### config.mk
export PLATFORM = asap7
export DESIGN_NAME = vga_button_conditioner
export DESIGN_NICKNAME = d
export VERILOG_FILES = /design/src/rtl/vga_button_conditioner_pkg.sv /design/src/rtl/vga_button_conditioner_debounce_channel.sv /design/src/rtl/vga_button_conditioner.sv
export SDC_FILE = /design/constraint.sdc
export NUM_CORES = 1
export LEC_CHECK = 0
export BUFFER_PORTS_ARGS = -buffer_cell BUFx2_ASAP7_75t_R
export CORE_ASPECT_RATIO = 0.8
export CORE_MARGIN = 1.2
export CORE_UTILIZATION = 35
export CORNER = TC
export DETAILED_ROUTE_END_ITERATION = 8
export GPL_ROUTABILITY_DRIVEN = 0
export GPL_TIMING_DRIVEN = 0
export PLACE_DENSITY_LB_ADDON = 0.15
export SETUP_SLACK_MARGIN = 10.0
export SLEW_MARGIN = 20
export SYNTH_ARGS = -nofsm -noshare
export SYNTH_HDL_FRONTEND = slang
export SYNTH_SLANG_ARGS = --single-unit
### constraint.sdc
# times in ps, capacitances in fF
create_clock -name sysclk -period 750 [get_ports sysclk]
set_input_delay 0 -clock sysclk [delete_from_list [all_inputs] [get_ports sysclk]]
set_output_delay 0 -clock sysclk [all_outputs]
set_load 1 [all_outputs]
### src/rtl/vga_button_conditioner_pkg.sv
// Shared definitions for the VGA button conditioner: button bit indices,
// default timing constants (50 MHz sysclk) and the auto-repeat state type.
package vga_button_conditioner_pkg;

  localparam int BTN_E = 0;
  localparam int BTN_W = 1;
  localparam int BTN_N = 2;
  localparam int BTN_S = 3;
  localparam int BTN_F = 4;

  localparam int DEF_DEBOUNCE_CYCLES = 500000;
  localparam int DEF_REPEAT_DELAY    = 25000000;
  localparam int DEF_REPEAT_RATE     = 5000000;
  localparam int DEF_CNT_W           = 25;

  typedef enum logic [1:0] {
    IDLE   = 2'd0,
    DELAY  = 2'd1,
    REPEAT = 2'd2
  } repeat_state_t;

endpackage

### src/rtl/vga_button_conditioner_debounce_channel.sv
// One button channel: two-flop synchroniser, stability-count debounce and
// a registered press strobe. The next debounced level is exported so the
// repeat logic can act in the same cycle that the level changes.
module debounce_channel
  import vga_button_conditioner_pkg::*;
#(
  parameter int DEBOUNCE_CYCLES = DEF_DEBOUNCE_CYCLES,
  parameter int CNT_W           = DEF_CNT_W
) (
  input  logic sysclk,
  input  logic reset,
  input  logic raw,
  output logic level,
  output logic press,
  output logic level_next,
  output logic rise
);

  localparam logic [CNT_W-1:0] CNT_LAST = CNT_W'(DEBOUNCE_CYCLES - 1);
  localparam logic [CNT_W-1:0] CNT_ONE  = CNT_W'(1);

  logic             sync1;
  logic             sync2;
  logic [CNT_W-1:0] cnt;
  logic [CNT_W-1:0] cnt_next;

  // Accept the synchronised input only after it has differed for the full window
  always_comb begin
    cnt_next   = '0;
    level_next = level;
    if (sync2 == level) begin
      cnt_next = '0;
    end else if (cnt == CNT_LAST) begin
      level_next = sync2;
      cnt_next   = '0;
    end else begin
      cnt_next = cnt + CNT_ONE;
    end
  end

  assign rise = level_next & ~level;

  // Synchroniser, debounce state and press strobe registers
  always_ff @(posedge sysclk) begin
    if (reset) begin
      sync1 <= 1'b0;
      sync2 <= 1'b0;
      cnt   <= '0;
      level <= 1'b0;
      press <= 1'b0;
    end else begin
      sync1 <= raw;
      sync2 <= sync1;
      cnt   <= cnt_next;
      level <= level_next;
      press <= rise;
    end
  end

endmodule

### src/rtl/vga_button_conditioner.sv
// Conditions the raw board buttons for vgadriver: debounced levels, press
// strobes, per-direction auto-repeat movement strobes and a func toggle.
module vga_button_conditioner
  import vga_button_conditioner_pkg::*;
#(
  parameter int DEBOUNCE_CYCLES = DEF_DEBOUNCE_CYCLES,
  parameter int REPEAT_DELAY    = DEF_REPEAT_DELAY,
  parameter int REPEAT_RATE     = DEF_REPEAT_RATE,
  parameter int CNT_W           = DEF_CNT_W
) (
  input  logic       sysclk,
  input  logic       reset,
  input  logic       East,
  input  logic       West,
  input  logic       North,
  input  logic       South,
  input  logic       func_switch,
  output logic [4:0] btn_state,
  output logic [4:0] btn_press,
  output logic [3:0] dir_step,
  output logic       func_mode
);

  localparam logic [CNT_W-1:0] DELAY_LAST = CNT_W'(REPEAT_DELAY - 1);
  localparam logic [CNT_W-1:0] RATE_LAST  = CNT_W'(REPEAT_RATE - 1);
  localparam logic [CNT_W-1:0] RC_ONE     = CNT_W'(1);

  logic [4:0] raw;
  logic [4:0] level_next;
  logic [4:0] rise;
  logic       unused_func;

  assign raw[BTN_E] = East;
  assign raw[BTN_W] = West;
  assign raw[BTN_N] = North;
  assign raw[BTN_S] = South;
  assign raw[BTN_F] = func_switch;

  // func has no auto-repeat, so its look-ahead signals go nowhere
  assign unused_func = level_next[BTN_F] ^ rise[BTN_F];

  for (genvar i = 0; i < 5; i++) begin : g_chan
    debounce_channel #(
      .DEBOUNCE_CYCLES(DEBOUNCE_CYCLES),
      .CNT_W          (CNT_W)
    ) u_chan (
      .sysclk    (sysclk),
      .reset     (reset),
      .raw       (raw[i]),
      .level     (btn_state[i]),
      .press     (btn_press[i]),
      .level_next(level_next[i]),
      .rise      (rise[i])
    );
  end

  for (genvar d = 0; d < 4; d++) begin : g_repeat
    repeat_state_t    state;
    repeat_state_t    state_next;
    logic [CNT_W-1:0] rc;
    logic [CNT_W-1:0] rc_next;
    logic             step;
    logic             step_next;

    // Release (next level low) overrides everything, including a terminal count
    always_comb begin
      state_next = state;
      rc_next    = rc;
      step_next  = 1'b0;
      if (!level_next[d]) begin
        state_next = IDLE;
        rc_next    = '0;
      end else begin
        case (state)
          IDLE: begin
            rc_next = '0;
            if (rise[d]) begin
              step_next  = 1'b1;
              state_next = DELAY;
            end else begin
              state_next = IDLE;
            end
          end
          DELAY: begin
            if (rc == DELAY_LAST) begin
              step_next  = 1'b1;
              rc_next    = '0;
              state_next = REPEAT;
            end else begin
              rc_next = rc + RC_ONE;
            end
          end
          REPEAT: begin
            if (rc == RATE_LAST) begin
              step_next = 1'b1;
              rc_next   = '0;
            end else begin
              rc_next = rc + RC_ONE;
            end
          end
          default: begin
            state_next = IDLE;
            rc_next    = '0;
          end
        endcase
      end
    end

    // Repeat state, counter and registered movement strobe
    always_ff @(posedge sysclk) begin
      if (reset) begin
        state <= IDLE;
        rc    <= '0;
        step  <= 1'b0;
      end else begin
        state <= state_next;
        rc    <= rc_next;
        step  <= step_next;
      end
    end

    assign dir_step[d] = step;
  end

  // func_mode flips the cycle after each debounced func press
  always_ff @(posedge sysclk) begin
    if (reset) begin
      func_mode <= 1'b0;
    end else begin
      func_mode <= func_mode ^ btn_press[BTN_F];
    end
  end

endmodule

; Word-level counts from Yosys, hierarchy flattened
; Index checks and enable logic that the tools add are counted.
[word_totals]
register_bits = 258
output_inout_bits = 15
elab_cells = 163
[op_classes]
add_sub_neg = 9
eq_ne = 30
muxes = 50
n_bitwise = 19
reduce_logical = 17
[op_table]
columns = op, n
row1 = "25-bit by 1-bit adder with 25-bit output, second input constant", 9
row2 = 25-bit 2-to-1 mux, 8
row3 = 25-bit case mux with 2 select lines, 4
row4 = "25-bit by 19-bit == test with 1-bit output, second input constant", 5
row5 = "25-bit by 23-bit == test with 1-bit output, second input constant", 4
row6 = "25-bit == test, second input constant", 4
row7 = 1-bit 2-to-1 mux, 26
row8 = 2-bit case mux with 3 select lines, 4
row9 = 3-bit OR reduction, 5
row10 = 1-bit inverter, 13
row11 = 1-bit case mux with 3 select lines, 4
row12 = "2-bit by 1-bit == test with 1-bit output, second input constant", 4
row13 = "2-bit == test, second input constant", 4
row14 = 2-bit logical NOT, 4
row15 = 2-bit 2-to-1 mux, 4
row16 = "2-bit inequality test, second input constant", 4
row17 = 2-bit AND reduction, 4
row18 = 2-bit OR reduction, 4
row19 = 1-bit AND, 5
row20 = 1-bit == test, 5
row21 = 1-bit bitwise XOR, 1

; Depth between registers and ports, before layout
; Gate-level depths: netlist (run 1).
[logic_depth]
ltp_word = 6
depth_mapped = 8

; Cells and area by module
; Synthesis (run 1) repeated with hierarchy kept, for this count alone.
[hier_totals]
cells_unflattened = 1272
hier_area_um2 = 176.855
[modules_own_cells]
columns = module, instances, cells_per_inst, area_each_um2
row1 = debounce_channel, 5, 139, 19.639
row2 = vga_button_conditioner, 1, 577, 78.659

; Worst setup path after synthesis (run 1)
; OpenSTA, ideal clock, no wires.
[synth_path]
path_kind = flip-flop to flip-flop
from = register g_chan[1].u_chan.cnt[0]
to = register g_chan[1].u_chan.cnt[17]
t_arrival_ps = 337.7
slack_ps = 405.6
stages_incl_launch_ff = 8
path_buffers = 2
synth_period_minus_slack_ps = 344.4
path_cell_list = DFFHQNx1 OR5x1 BUFx3 OR5x1 BUFx3 OR4x1 OR4x1 OA211x2
[synth_between]
elab_chain_cells = 2
[synth_lines]
columns = element, line
row1 = "start, declared", vga_button_conditioner_debounce_channel.sv:24  ; logic [CNT_W-1:0] cnt;
row2 = "start signal, assigned", vga_button_conditioner_debounce_channel.sv:54  ; cnt <= cnt_next;
row3 = branches (longest 2 deep; another with 25-bit by 1-bit adder with 25-bit output), --
; Parallel ways; which one is timed is not known.
; A chain may end at the register's enable or synchronous reset.

; Worst setup path after layout (run 1)
; Same ends and word-level chain as after synthesis.

==> results.md, run 1 <==
- Status: complete, no violations
- CP max-delay cell: DFFHQNx1
- Reg2Reg Setup Slack: approximately 390 ps
- Number of global-route vias before repair: 10.83k
- Crit end category: flop
- Leakage: 183.0 nW
- CP delay by family, top: simple AND/OR/NAND/NOR gates
- Netlist Area Pre-Place: 180.4 µm²
- Biggest area consumer among synthesized cells: DFFHQNx1
- Dpl hpwl: roughly 2200 µm
- Power, Total: between 700 and 800 µW
- Cells after Synth: approximately 1.3k
- Post-route setup TNS: 0 ps
- Routed vias/inst: 7.519
- Final min period: 362.9 ps
- Hold Slack: 5.197 ps
- CTS H-tree depth: 1
- Crit Path Max Fanout: 8
- # Post-CTS Setup Buffers: 0
- Tightest Pin Transition: 70.46 ps
- Hold Fails Final Rpt: 0
- Worst EP arrival: around 450 ps
- Hold depth: 6
- Hold path endpoint: g_chan[2].u_chan.sync1
- Die Height: ~23 µm
- Period utilisation layout: between 40% and 50%
- Final setup fails: 0
- GRT Residual Overflow: 0
- Antenna diode count: 0
- Launch point of the worst reg-to-reg path: g_chan[1].u_chan.cnt[0]
- Syn_area_per_cell: between 0.1 and 0.15 µm²
- Buf+Inv Stages, Crit Path: 2
- Overall via count from detail_route: 11.96k
- Unrepaired setup endpoints after global routing: false
- TritonCTS sink count: about 260
- # DRC: 0
- RR Endpoint: g_chan[1].u_chan.cnt[17]
- Fill count: approximately 2.5k
- Max Clk Rate: 2756 MHz
- Io pins: 22
- DRT M2 WL: ~1600 µm
- Number of nets still failing antenna checks after routing: 0
- Synth top area share: about two fifths
- Synth warn: 1
- M3 WL: 1374 µm
- R2R depth: 7
- First-pass GRT wire length: 5161 µm
- Routed WL: around 3200 µm
- Peak VDD IR: 1802 µV
- Starting density of the core: ~36%
- Initial drt markers: roughly 290
- Min-delay worst type: input port to flop
- Power density cells: around 3800 mW/mm²
- WL per Instance: about 2 µm
- Clk Tree Root Cell: BUFx8
- Router iterations before antenna repair: 4
- Max Slew Vio Count: 0
- CP Cell Sequence: OR5x1 -> BUFx3 -> OR5x1 -> BUFx3 -> OR4x1 -> OR4x1 -> OA211x2
- Gr usage total: around 5.9%
- Fraction of layout instances using a drive strength above 1: between 20% and 30%
- Cell variety after synth: 32
- Syn Nets: about 1.3k
- Number of hold buffers added after cts: 28
- Latest clock arrival within the worst-skew pair: about 85 ps
- Die ar.: 630.8 µm²
- Clock Tree Buf Depth: 3
- Max-Cap Viols: 0
- Cell Rows: between 70 and 80
- Hold Startpoint: North
- Area growth, synth to finish: 8.519%
- Max Clock Skew: 8.267 ps
- Largest net degree at the start of global routing: 23
- Max incr delay on CP: ~70 ps
- Worst setup SP type: flop
- Slew headroom: 77.98%
- Die Wd: between 20 and 30 µm
- Core ar.: slightly above 500 µm²
- Seq/Total Area, Yosys: between 40% and 50%
- CTS buffer count: 16
- Largest cells by area after synthesis: DFFHQNx1 42%, XOR2x2 5.9%, AND3x1 5.7%
- M4 wire len: roughly 150 µm
- Clock transition at path regs: 16 ps
- CTS tree: done
- # nets final: around 1.4k
- Buffers on Ports: 21
- Post-CTS Resized: 0
- Kind of critical path: flop to flop
- Flop and latch count out of synthesis: ~260
- WP data required: approximately 830 ps
layer usage:
layer / vias to the layer above / track usage, % / share of wire, %
M3: 341 / 10.61 / 43
M7: - / 0 / 0
M1: 4893 / - / -
M4: 45 / 1.148 / 4.8
M6: 0 / 0 / 0.031
M2: 6674 / 16.47 / 50
M5: 3 / 0.8271 / 1.5
cell usage in the layout (no fill, tap or decap), types with 6 or more instances in the layout:
cell type,n
OR4x1,67
NAND3x1,7
OR2x2,41
OA21x2,6
AND4x1,75
AOI21x1,8
OR3x1,106
XNOR2x2,20
OA211x2,67
OR5x1,29
AND3x1,118
BUFx16f,14
AND2x2,57
DFFHQNx1,258
NAND2x1,92
AND5x1,24
OAI21x1,55
BUFx2,127
INVx1,82
XOR2x2,66
AO21x1,10
NOR2x1,38
NOR3x1,10
power by group:
group | switching (mW) | internal [mW] | total (mW) | leakage [nW]
combinational | 0.00471 | 0.00470 | 0.00952 | 117
clock | 0.145 | 0.171 | 0.316 | 9.62
sequential | 0.000977 | 0.409 | 0.410 | 56.5
worst max path at each step:
stage | from | end | cells after the start
after CTS | g_chan[1].u_chan.cnt[0] | g_chan[1].u_chan.cnt[17] | 7
final | g_chan[1].u_chan.cnt[0] | g_chan[1].u_chan.cnt[17] | 7
after detailed placement | g_chan[1].u_chan.cnt[0] | g_chan[1].u_chan.cnt[17] | 7
after global routing | g_chan[1].u_chan.cnt[0] | g_chan[1].u_chan.cnt[17] | 7
after global placement | g_chan[1].u_chan.cnt[0] | g_chan[1].u_chan.cnt[17] | 7
after floorplan | g_chan[1].u_chan.cnt[0] | g_chan[1].u_chan.cnt[17] | 7
per-stage QoR:
step           cell area (µm²)  utilization [%]  std cells  setup WS (ps)
3_5_place_dp             187.3            37.02       1534          390.8
2_1_floorplan            180.4                -       1327          405.6
6_report                 195.8            38.69       1590          387.1
5_1_grt                  195.8            38.69       1590          374.5
4_1_cts                  195.8            38.69       1590          387.6
3_3_place_gp             187.3            37.02       1534          389.8
worst reg2reg max path, stage delays in order (launching register included):
cell	delay, ps
DFFHQNx1	71
OR5x1	48
BUFx3	27
OR5x1	50
BUFx3	27
OR4x1	53
OR4x1	47
OA211x2	38
synth_stat cells:
master    instances
XNOR2x2          20
AOI211x1          1
OR2x2            41
BUFx2            75
NOR2x1           38
OA221x2           1
OA22x2            1
BUFx3             2
AO22x1            1
AOI21x1           8
AO32x1            1
DFFHQNx1        258
NOR3x1           10
INVx1            82
OAI21x1          55
AND5x1           24
AND3x1          118
AO222x2           1
XOR2x2           66
NAND2x1          92
OA211x2          67
AND4x1           75
AO211x2           2
OA31x2            3
OR4x1            67
OR5x1            29
NAND3x1           7
AND2x2           57
OAI22x1           3
AO21x1           10
OA21x2            6
OR3x1           106
sequential cells by signal, indices dropped and copies added, names as in the netlist:
signal / count
g_chan.u_chan.cnt: 125
g_repeat.rc: 100
g_repeat.state: 8
g_chan.u_chan.level: 5
g_chan.u_chan.press: 5
g_chan.u_chan.sync1: 5
g_chan.u_chan.sync2: 5
g_repeat.step: 4
func_mode: 1
cell families after synthesis:
logic type             count (synthesis)  synth area share, %
AND/OR/NAND/NOR                      664                34.89
flip-flops                           258                41.71
AO/OA/AOI/OAI                        160                10.64
buffers and inverters                159                5.116
XOR/XNOR                              86                7.646
area by class of cell:
class | instances | area [µm²] | area share (%)
clock buffers | 26 | 6.197 | 3.166
inverters | 82 | 3.587 | 1.832
clock inverters | 2 | 0.1750 | 0.08938
repair buffers | 49 | 3.572 | 1.825
well taps | 186 | 5.424 | 2.771
plain buffers | 77 | 5.642 | 2.882
multi-input cells | 910 | 95.92 | 49.00
flip-flops and latches | 258 | 75.23 | 38.43
No activity file was read; power rests on OpenSTA's default activity.
==> inputs of run 2 (changes only) <==
clock period = 360 ps   (was 750 ps; I/O delays follow)
==> results.md, run 2 (same netlist as run 1, synthesis figures left out) <==
- RR Endpoint: g_repeat[3].rc[23]
- Overall via count from detail_route: 11.95k (-0.050%)
- Unrepaired setup endpoints after global routing: true
- Period utilisation layout: 95.15% (+47 points)
- TritonCTS sink count: 258 (unchanged)
- Hold Fails Final Rpt: 0 (unchanged)
- Max Clock Skew: 8.463 ps (+0.1968 ps)
- Kind of critical path: flop to flop
- Die Height: 22.71 µm (unchanged)
- Status: complete, no violations
- Number of global-route vias before repair: 10.88k (+0.50%)
- WL per Instance: 1.988 µm (-0.46%)
- Post-route setup TNS: 0 ps (unchanged)
- Hold Startpoint: North
- DRT M2 WL: 1613 µm (+0.88%)
- Number of nets still failing antenna checks after routing: 0 (unchanged)
- Reg2Reg Setup Slack: 17 ps (-370 ps)
- Leakage: 187.8 nW (+2.6%)
- Launch point of the worst reg-to-reg path: g_repeat[3].rc[1]
- Hold depth: 6 (unchanged)
- R2R depth: 7 (unchanged)
- Die Wd: 27.78 µm (unchanged)
- Latest clock arrival within the worst-skew pair: 86 ps (about the same)
- # nets final: 1421 (+1.4%)
- Initial drt markers: 298 (+2.4%)
- Buffers on Ports: 21 (unchanged)
- Peak VDD IR: 3712 µV (+110%)
- Dpl hpwl: 2209 µm (unchanged)
- WP data required: 430 ps (-402 ps)
- CTS tree: done
- Register bank with the most flops: g_chan.u_chan.cnt
- M4 wire len: 140 µm (-7.3%)
- Largest net degree at the start of global routing: 23 (unchanged)
- Clock Tree Buf Depth: 3 (unchanged)
- CTS H-tree depth: 1 (unchanged)
- Min-delay worst type: input port to flop
- Starting density of the core: 35.65% (unchanged)
- # DRC: 0 (unchanged)
- First-pass GRT wire length: 5184 µm (+0.45%)
- Worst setup SP type: flop
- Clock transition at path regs: 17 ps (about the same)
- Hold path endpoint: g_chan[2].u_chan.sync1
- Fill count: 2489 (+1.1%)
- Crit end category: flop
- Final core area utilization: 39.11% (+0.42 points)
- Slew headroom: 77.95% (about the same)
- Crit Path Max Fanout: 9 (+1)
- Gr usage total: 5.970% (+0.023 points)
- Fraction of layout instances using a drive strength above 1: 31.11% (+1.3 points)
- M3 WL: 1396 µm (+1.6%)
- Router iterations before antenna repair: 3 (-1)
- Power density cells: 7747 mW/mm² (+110%)
- Routed WL: 3201 µm (+0.79%)
- Max reg flops: 125 (unchanged)
- Max-Cap Viols: 0 (unchanged)
- Max Clk Rate: 2919 MHz (+5.9%)
- CTS buffer count: 16 (unchanged)
- Final min period: 342.5 ps (-20.32 ps)
- Cell Rows: 74 (unchanged)
- Pre-CTS setup slack: 0.8462 ps (-390.0 ps)
- Final setup fails: 0 (unchanged)
- Io pins: 22 (unchanged)
- Worst EP arrival: 413 ps (-33 ps)
- Power, Total: 1.533 mW (+110%)
- Die ar.: 630.8 µm² (unchanged)
- Max Slew Vio Count: 0 (unchanged)
- Most frequent cells in the layout: 257 x DFFHQNx1, 120 x BUFx2, 118 x AND3x1, 106 x OR3x1, 92 x NAND2x1
- Top Registers: g_chan.u_chan.cnt (125), g_repeat.rc (100), g_repeat.state (8)
- Area growth, synth to finish: 9.707%
- GRT Residual Overflow: 0 (unchanged)
- Core ar.: 506.0 µm² (unchanged)
- Clk Tree Root Cell: BUFx8
- Routed vias/inst: 7.422 (-1.3%)
- Antenna diode count: 0 (unchanged)
- Tightest Pin Transition: 70.56 ps (+0.09444 ps)
- Most common cell after layout, fill and taps aside: DFFHQNx1
- Worst setup margin: 17.46 ps (-369.7 ps)
run 2: changes by cell type in the layout (fill, tap and decap cells not counted):
cell / delta
BUFx2: -7
BUFx3: +27
NAND3x1: -2
DFFHQNx2: +1
DFFHQNx1: -1
AO21x1: -1
AO21x2: +1
NAND3x2: +2
run 2: metal layers:
| metal | vias to the layer above | GRT usage (%) | part of all wire, % |
|---|---|---|---|
| M1 | 4932 | - | - |
| M2 | 6673 | 16.50 | 50 |
| M3 | 298 | 10.68 | 44 |
| M4 | 47 | 1.148 | 4.4 |
| M5 | 0 | 0.8271 | 1.6 |
| M6 | 0 | 0 | 0 |
| M7 | - | 0 | 0 |
run 2: worst max-delay path by stage:
stage | start | endpoint | slack, ps | depth (start not counted)
5_1_grt | g_repeat[3].rc[1] | g_repeat[3].rc[23] | 6 | 7
3_3_place_gp | g_chan[1].u_chan.cnt[0] | g_chan[1].u_chan.cnt[17] | -0.2 | 7
3_5_place_dp | g_chan[1].u_chan.cnt[0] | g_chan[1].u_chan.cnt[17] | 0.8 | 7
2_1_floorplan | g_chan[1].u_chan.cnt[0] | g_chan[1].u_chan.cnt[17] | 16 | 7
6_report | g_repeat[3].rc[1] | g_repeat[3].rc[23] | 17 | 7
4_1_cts | g_chan[2].u_chan.cnt[2] | g_chan[2].u_chan.cnt[18] | 13 | 8
run 2: power by group:
group | switching, mW | total [mW] | internal [mW]
logic | 0.0103 | 0.0207 | 0.0103
registers | 0.00168 | 0.854 | 0.852
clock network | 0.303 | 0.659 | 0.356
run 2: final cells by class:
cell class / instances / area, µm² / area share [%]
Inverter: 82 / 3.587 / 1.812
Multi-Input combinational cell: 910 / 96.20 / 48.61
Clock buffer: 26 / 6.197 / 3.131
Timing Repair Buffer: 69 / 5.322 / 2.689
Sequential cell: 258 / 75.25 / 38.02
Clock inverter: 2 / 0.1750 / 0.08841
Buffer: 77 / 5.745 / 2.903
Tap cell: 186 / 5.424 / 2.741
run 2: worst max-delay path: stages (launching register included):
cell and delay (ps):
DFFHQNx1 65, OR5x1 47, BUFx2 33, OR5x1 43, BUFx2 31, OR3x1 45
XOR2x2 39, AND3x1 24
run 2: stage by stage:
stage | hold slack, ps | instances | area, µm²
after detailed placement | 24.26 | 1534 | 187.3
after global placement | 24.31 | 1534 | 187.3
final | 5.547 | 1610 | 197.9
after CTS | 1.233 | 1597 | 196.4
after global routing | 2.088 | 1610 | 197.9
after floorplan | 6.046 | 1327 | 180.4
run 2: repair_timing:
action / 4_1_cts / 5_1_grt
setup buffers: 7 / 13
hold buffers: 28 / 0
endpoints found under the setup margin: 2 / 55
gates resized for setup: 0 / 11
pin swaps: 1 / 2
endpoints found under the hold margin: 17 / 0
==> inputs of run 3 (changes only) <==
BUFFER_PORTS_ARGS = -buffer_cell BUFx3_ASAP7_75t_R   (was -buffer_cell BUFx2_ASAP7_75t_R)
==> results.md, run 3 (same netlist as run 1, synthesis figures left out) <==
- Die Height: 22.71 µm (unchanged)
- Dpl hpwl: 2201 µm (-0.34%)
- M4 Use GR: 1.264% (+0.12 points)
- Reg2Reg Setup Slack: 19 ps (+2 ps)
- Overall via count from detail_route: 11.93k (-0.16%)
- Crit Path Max Fanout: 10 (+1)
- Period utilisation layout: 94.66% (-0.49 points)
- Die ar.: 630.8 µm² (unchanged)
- Final setup fails: 0 (unchanged)
- Max Clock Skew: 8.280 ps (-0.1835 ps)
- Post-Layout Cell Count: 1622 (+0.75%)
- Power density cells: 7674 mW/mm² (-0.94%)
- # nets final: 1435 (+0.99%)
- Crit path capture: g_repeat[0].rc[14]
- Status: complete, no violations
- Routed vias/inst: 7.356 (-0.90%)
- Power, Total: 1.529 mW (-0.26%)
- Clk Tree Root Cell: BUFx8
- Die Wd: 27.78 µm (unchanged)
- Starting density of the core: 35.65% (unchanged)
- Clock Tree Buf Depth: 3 (unchanged)
- Cell Rows: 74 (unchanged)
- Fin area: 199.3 µm² (+0.69%)
- Area growth, synth to finish: 10.46%
- Crit end category: flop
- Cell Area, Placed: 187.6 µm² (+0.16%)
- Leakage: 192.1 nW (+2.3%)
- Worst EP arrival: 411 ps (about the same)
- Clock transition at path regs: 17 ps (about the same)
- Number of global-route vias before repair: 10.86k (-0.21%)
- Buffers on Ports: 21 (unchanged)
- Core ar.: 506.0 µm² (unchanged)
- Pre-CTS setup slack: 2.114 ps (+1.268 ps)
- Final min period: 340.8 ps (-1.770 ps)
- Peak VDD IR: 2974 µV (-20%)
- CP Launch Point: g_repeat[0].rc[0]
- GRT M3 Usage: 10.67% (-0.014 points)
- Max Slew Vio Count: 0 (unchanged)
- CTS H-tree depth: 1 (unchanged)
- Worst setup margin: 19.23 ps (+1.770 ps)
- WL per Instance: 1.969 µm (-0.99%)
- Min-delay worst type: input port to flop
- Grt peak-use layer: M2
- Slew headroom: 79.64% (+1.7 points)
- CTS tree: done
- Worst setup SP type: flop
- Cells after DPL: 1534 (unchanged)
- Max-Cap Viols: 0 (unchanged)
- Max Clk Rate: 2935 MHz (+0.52%)
- Latest clock arrival within the worst-skew pair: 86 ps (about the same)
- WP data required: 431 ps (about the same)
- Tightest Pin Transition: 65.15 ps (-5.402 ps)
- Antenna diode count: 0 (unchanged)
- Launch point of the worst reg-to-reg path: g_repeat[0].rc[0]
- TritonCTS sink count: 258 (unchanged)
- RR Endpoint: g_repeat[0].rc[14]
- GRT Residual Overflow: 0 (unchanged)
- Max reg flops: 125 (unchanged)
- Fraction of layout instances using a drive strength above 1: 31.55% (+0.44 points)
- CTS buffer count: 16 (unchanged)
- First-pass GRT wire length: 5212 µm (+0.54%)
- Router iterations before antenna repair: 4 (+1)
- Fill count: 2461 (-1.1%)
- R2R depth: 7 (unchanged)
- # DRC: 0 (unchanged)
- Number of nets still failing antenna checks after routing: 0 (unchanged)
- Top Registers: g_chan.u_chan.cnt (125), g_repeat.rc (100), g_repeat.state (8)
- Hold Fails Final Rpt: 0 (unchanged)
- Register bank with the most flops: g_chan.u_chan.cnt
- Kind of critical path: flop to flop
- Largest net degree at the start of global routing: 24 (+4.3%)
- Unrepaired setup endpoints after global routing: false
- Final core area utilization: 39.38% (+0.27 points)
- Gr usage total: 5.990% (+0.021 points)
- M2 GRT Util: 16.56% (+0.055 points)
- Routed WL: 3193 µm (-0.25%)
- Initial drt markers: 269 (-9.7%)
- Most frequent cells in the layout: 258 x DFFHQNx1, 118 x AND3x1, 106 x OR3x1, 95 x BUFx2, 92 x NAND2x1
- Most common cell after layout, fill and taps aside: DFFHQNx1
- Io pins: 22 (unchanged)
[run 3: timing repair]
action	4_1_cts	5_1_grt
pin swaps	1	5
endpoints found under the hold margin	25	0
hold buffers	28	0
setup endpoints to repair	2	67
resized for setup	0	12
setup buffers	6	28
[run 3: worst min-delay path by stage]
stage               cells after the start        start                     end  slack [ps]
floorplan                               1         East  g_chan[0].u_chan.sync1           6
detailed placement                      2  func_switch  g_chan[4].u_chan.sync1          23
CTS                                     6         East  g_chan[0].u_chan.sync1         0.4
global placement                        2  func_switch  g_chan[4].u_chan.sync1          23
finish                                  6         East  g_chan[0].u_chan.sync1           3
global route                            6         East  g_chan[0].u_chan.sync1           2
[run 3: through the flow]
stage / setup TNS [ps] / hold slack, ps
after floorplan: 0 / 6.046
after global placement: -0.5569 / 23.14
after detailed placement: 0 / 23.02
after CTS: 0 / 0.3960
after global routing: 0 / 1.642
final: 0 / 2.696
[run 3: metal layers]
layer,wire [µm],up-vias
M1,-,4958
M2,1614,6601
M3,1385,328
M4,144,44
M5,49,0
M6,0,0
M7,0,-
[run 3: power by group]
part | internal, mW | total, mW | switching (mW)
logic | 0.0106 | 0.0208 | 0.0100
registers | 0.852 | 0.854 | 0.00177
clock network | 0.352 | 0.655 | 0.303
[run 3: critical path, cell delays in order (launching register included)]
cell,delay (ps)
DFFHQNx1,69
OR5x1,47
BUFx2,31
OR3x1,38
BUFx2,38
OR3x1,40
XOR2x2,35
AND3x1,25
[run 3: cell type report]
| type | instances | area [µm²] | area share, % |
|---|---|---|---|
| timing repair buffer | 83 | 6.853 | 3.439 |
| buffer | 77 | 5.832 | 2.927 |
| clock inverter | 4 | 0.2916 | 0.1463 |
| clock buffer | 22 | 5.963 | 2.993 |
| tap | 186 | 5.424 | 2.722 |
| inverter | 82 | 3.587 | 1.800 |
| multi-input combinational | 910 | 96.07 | 48.21 |
| sequential | 258 | 75.23 | 37.76 |
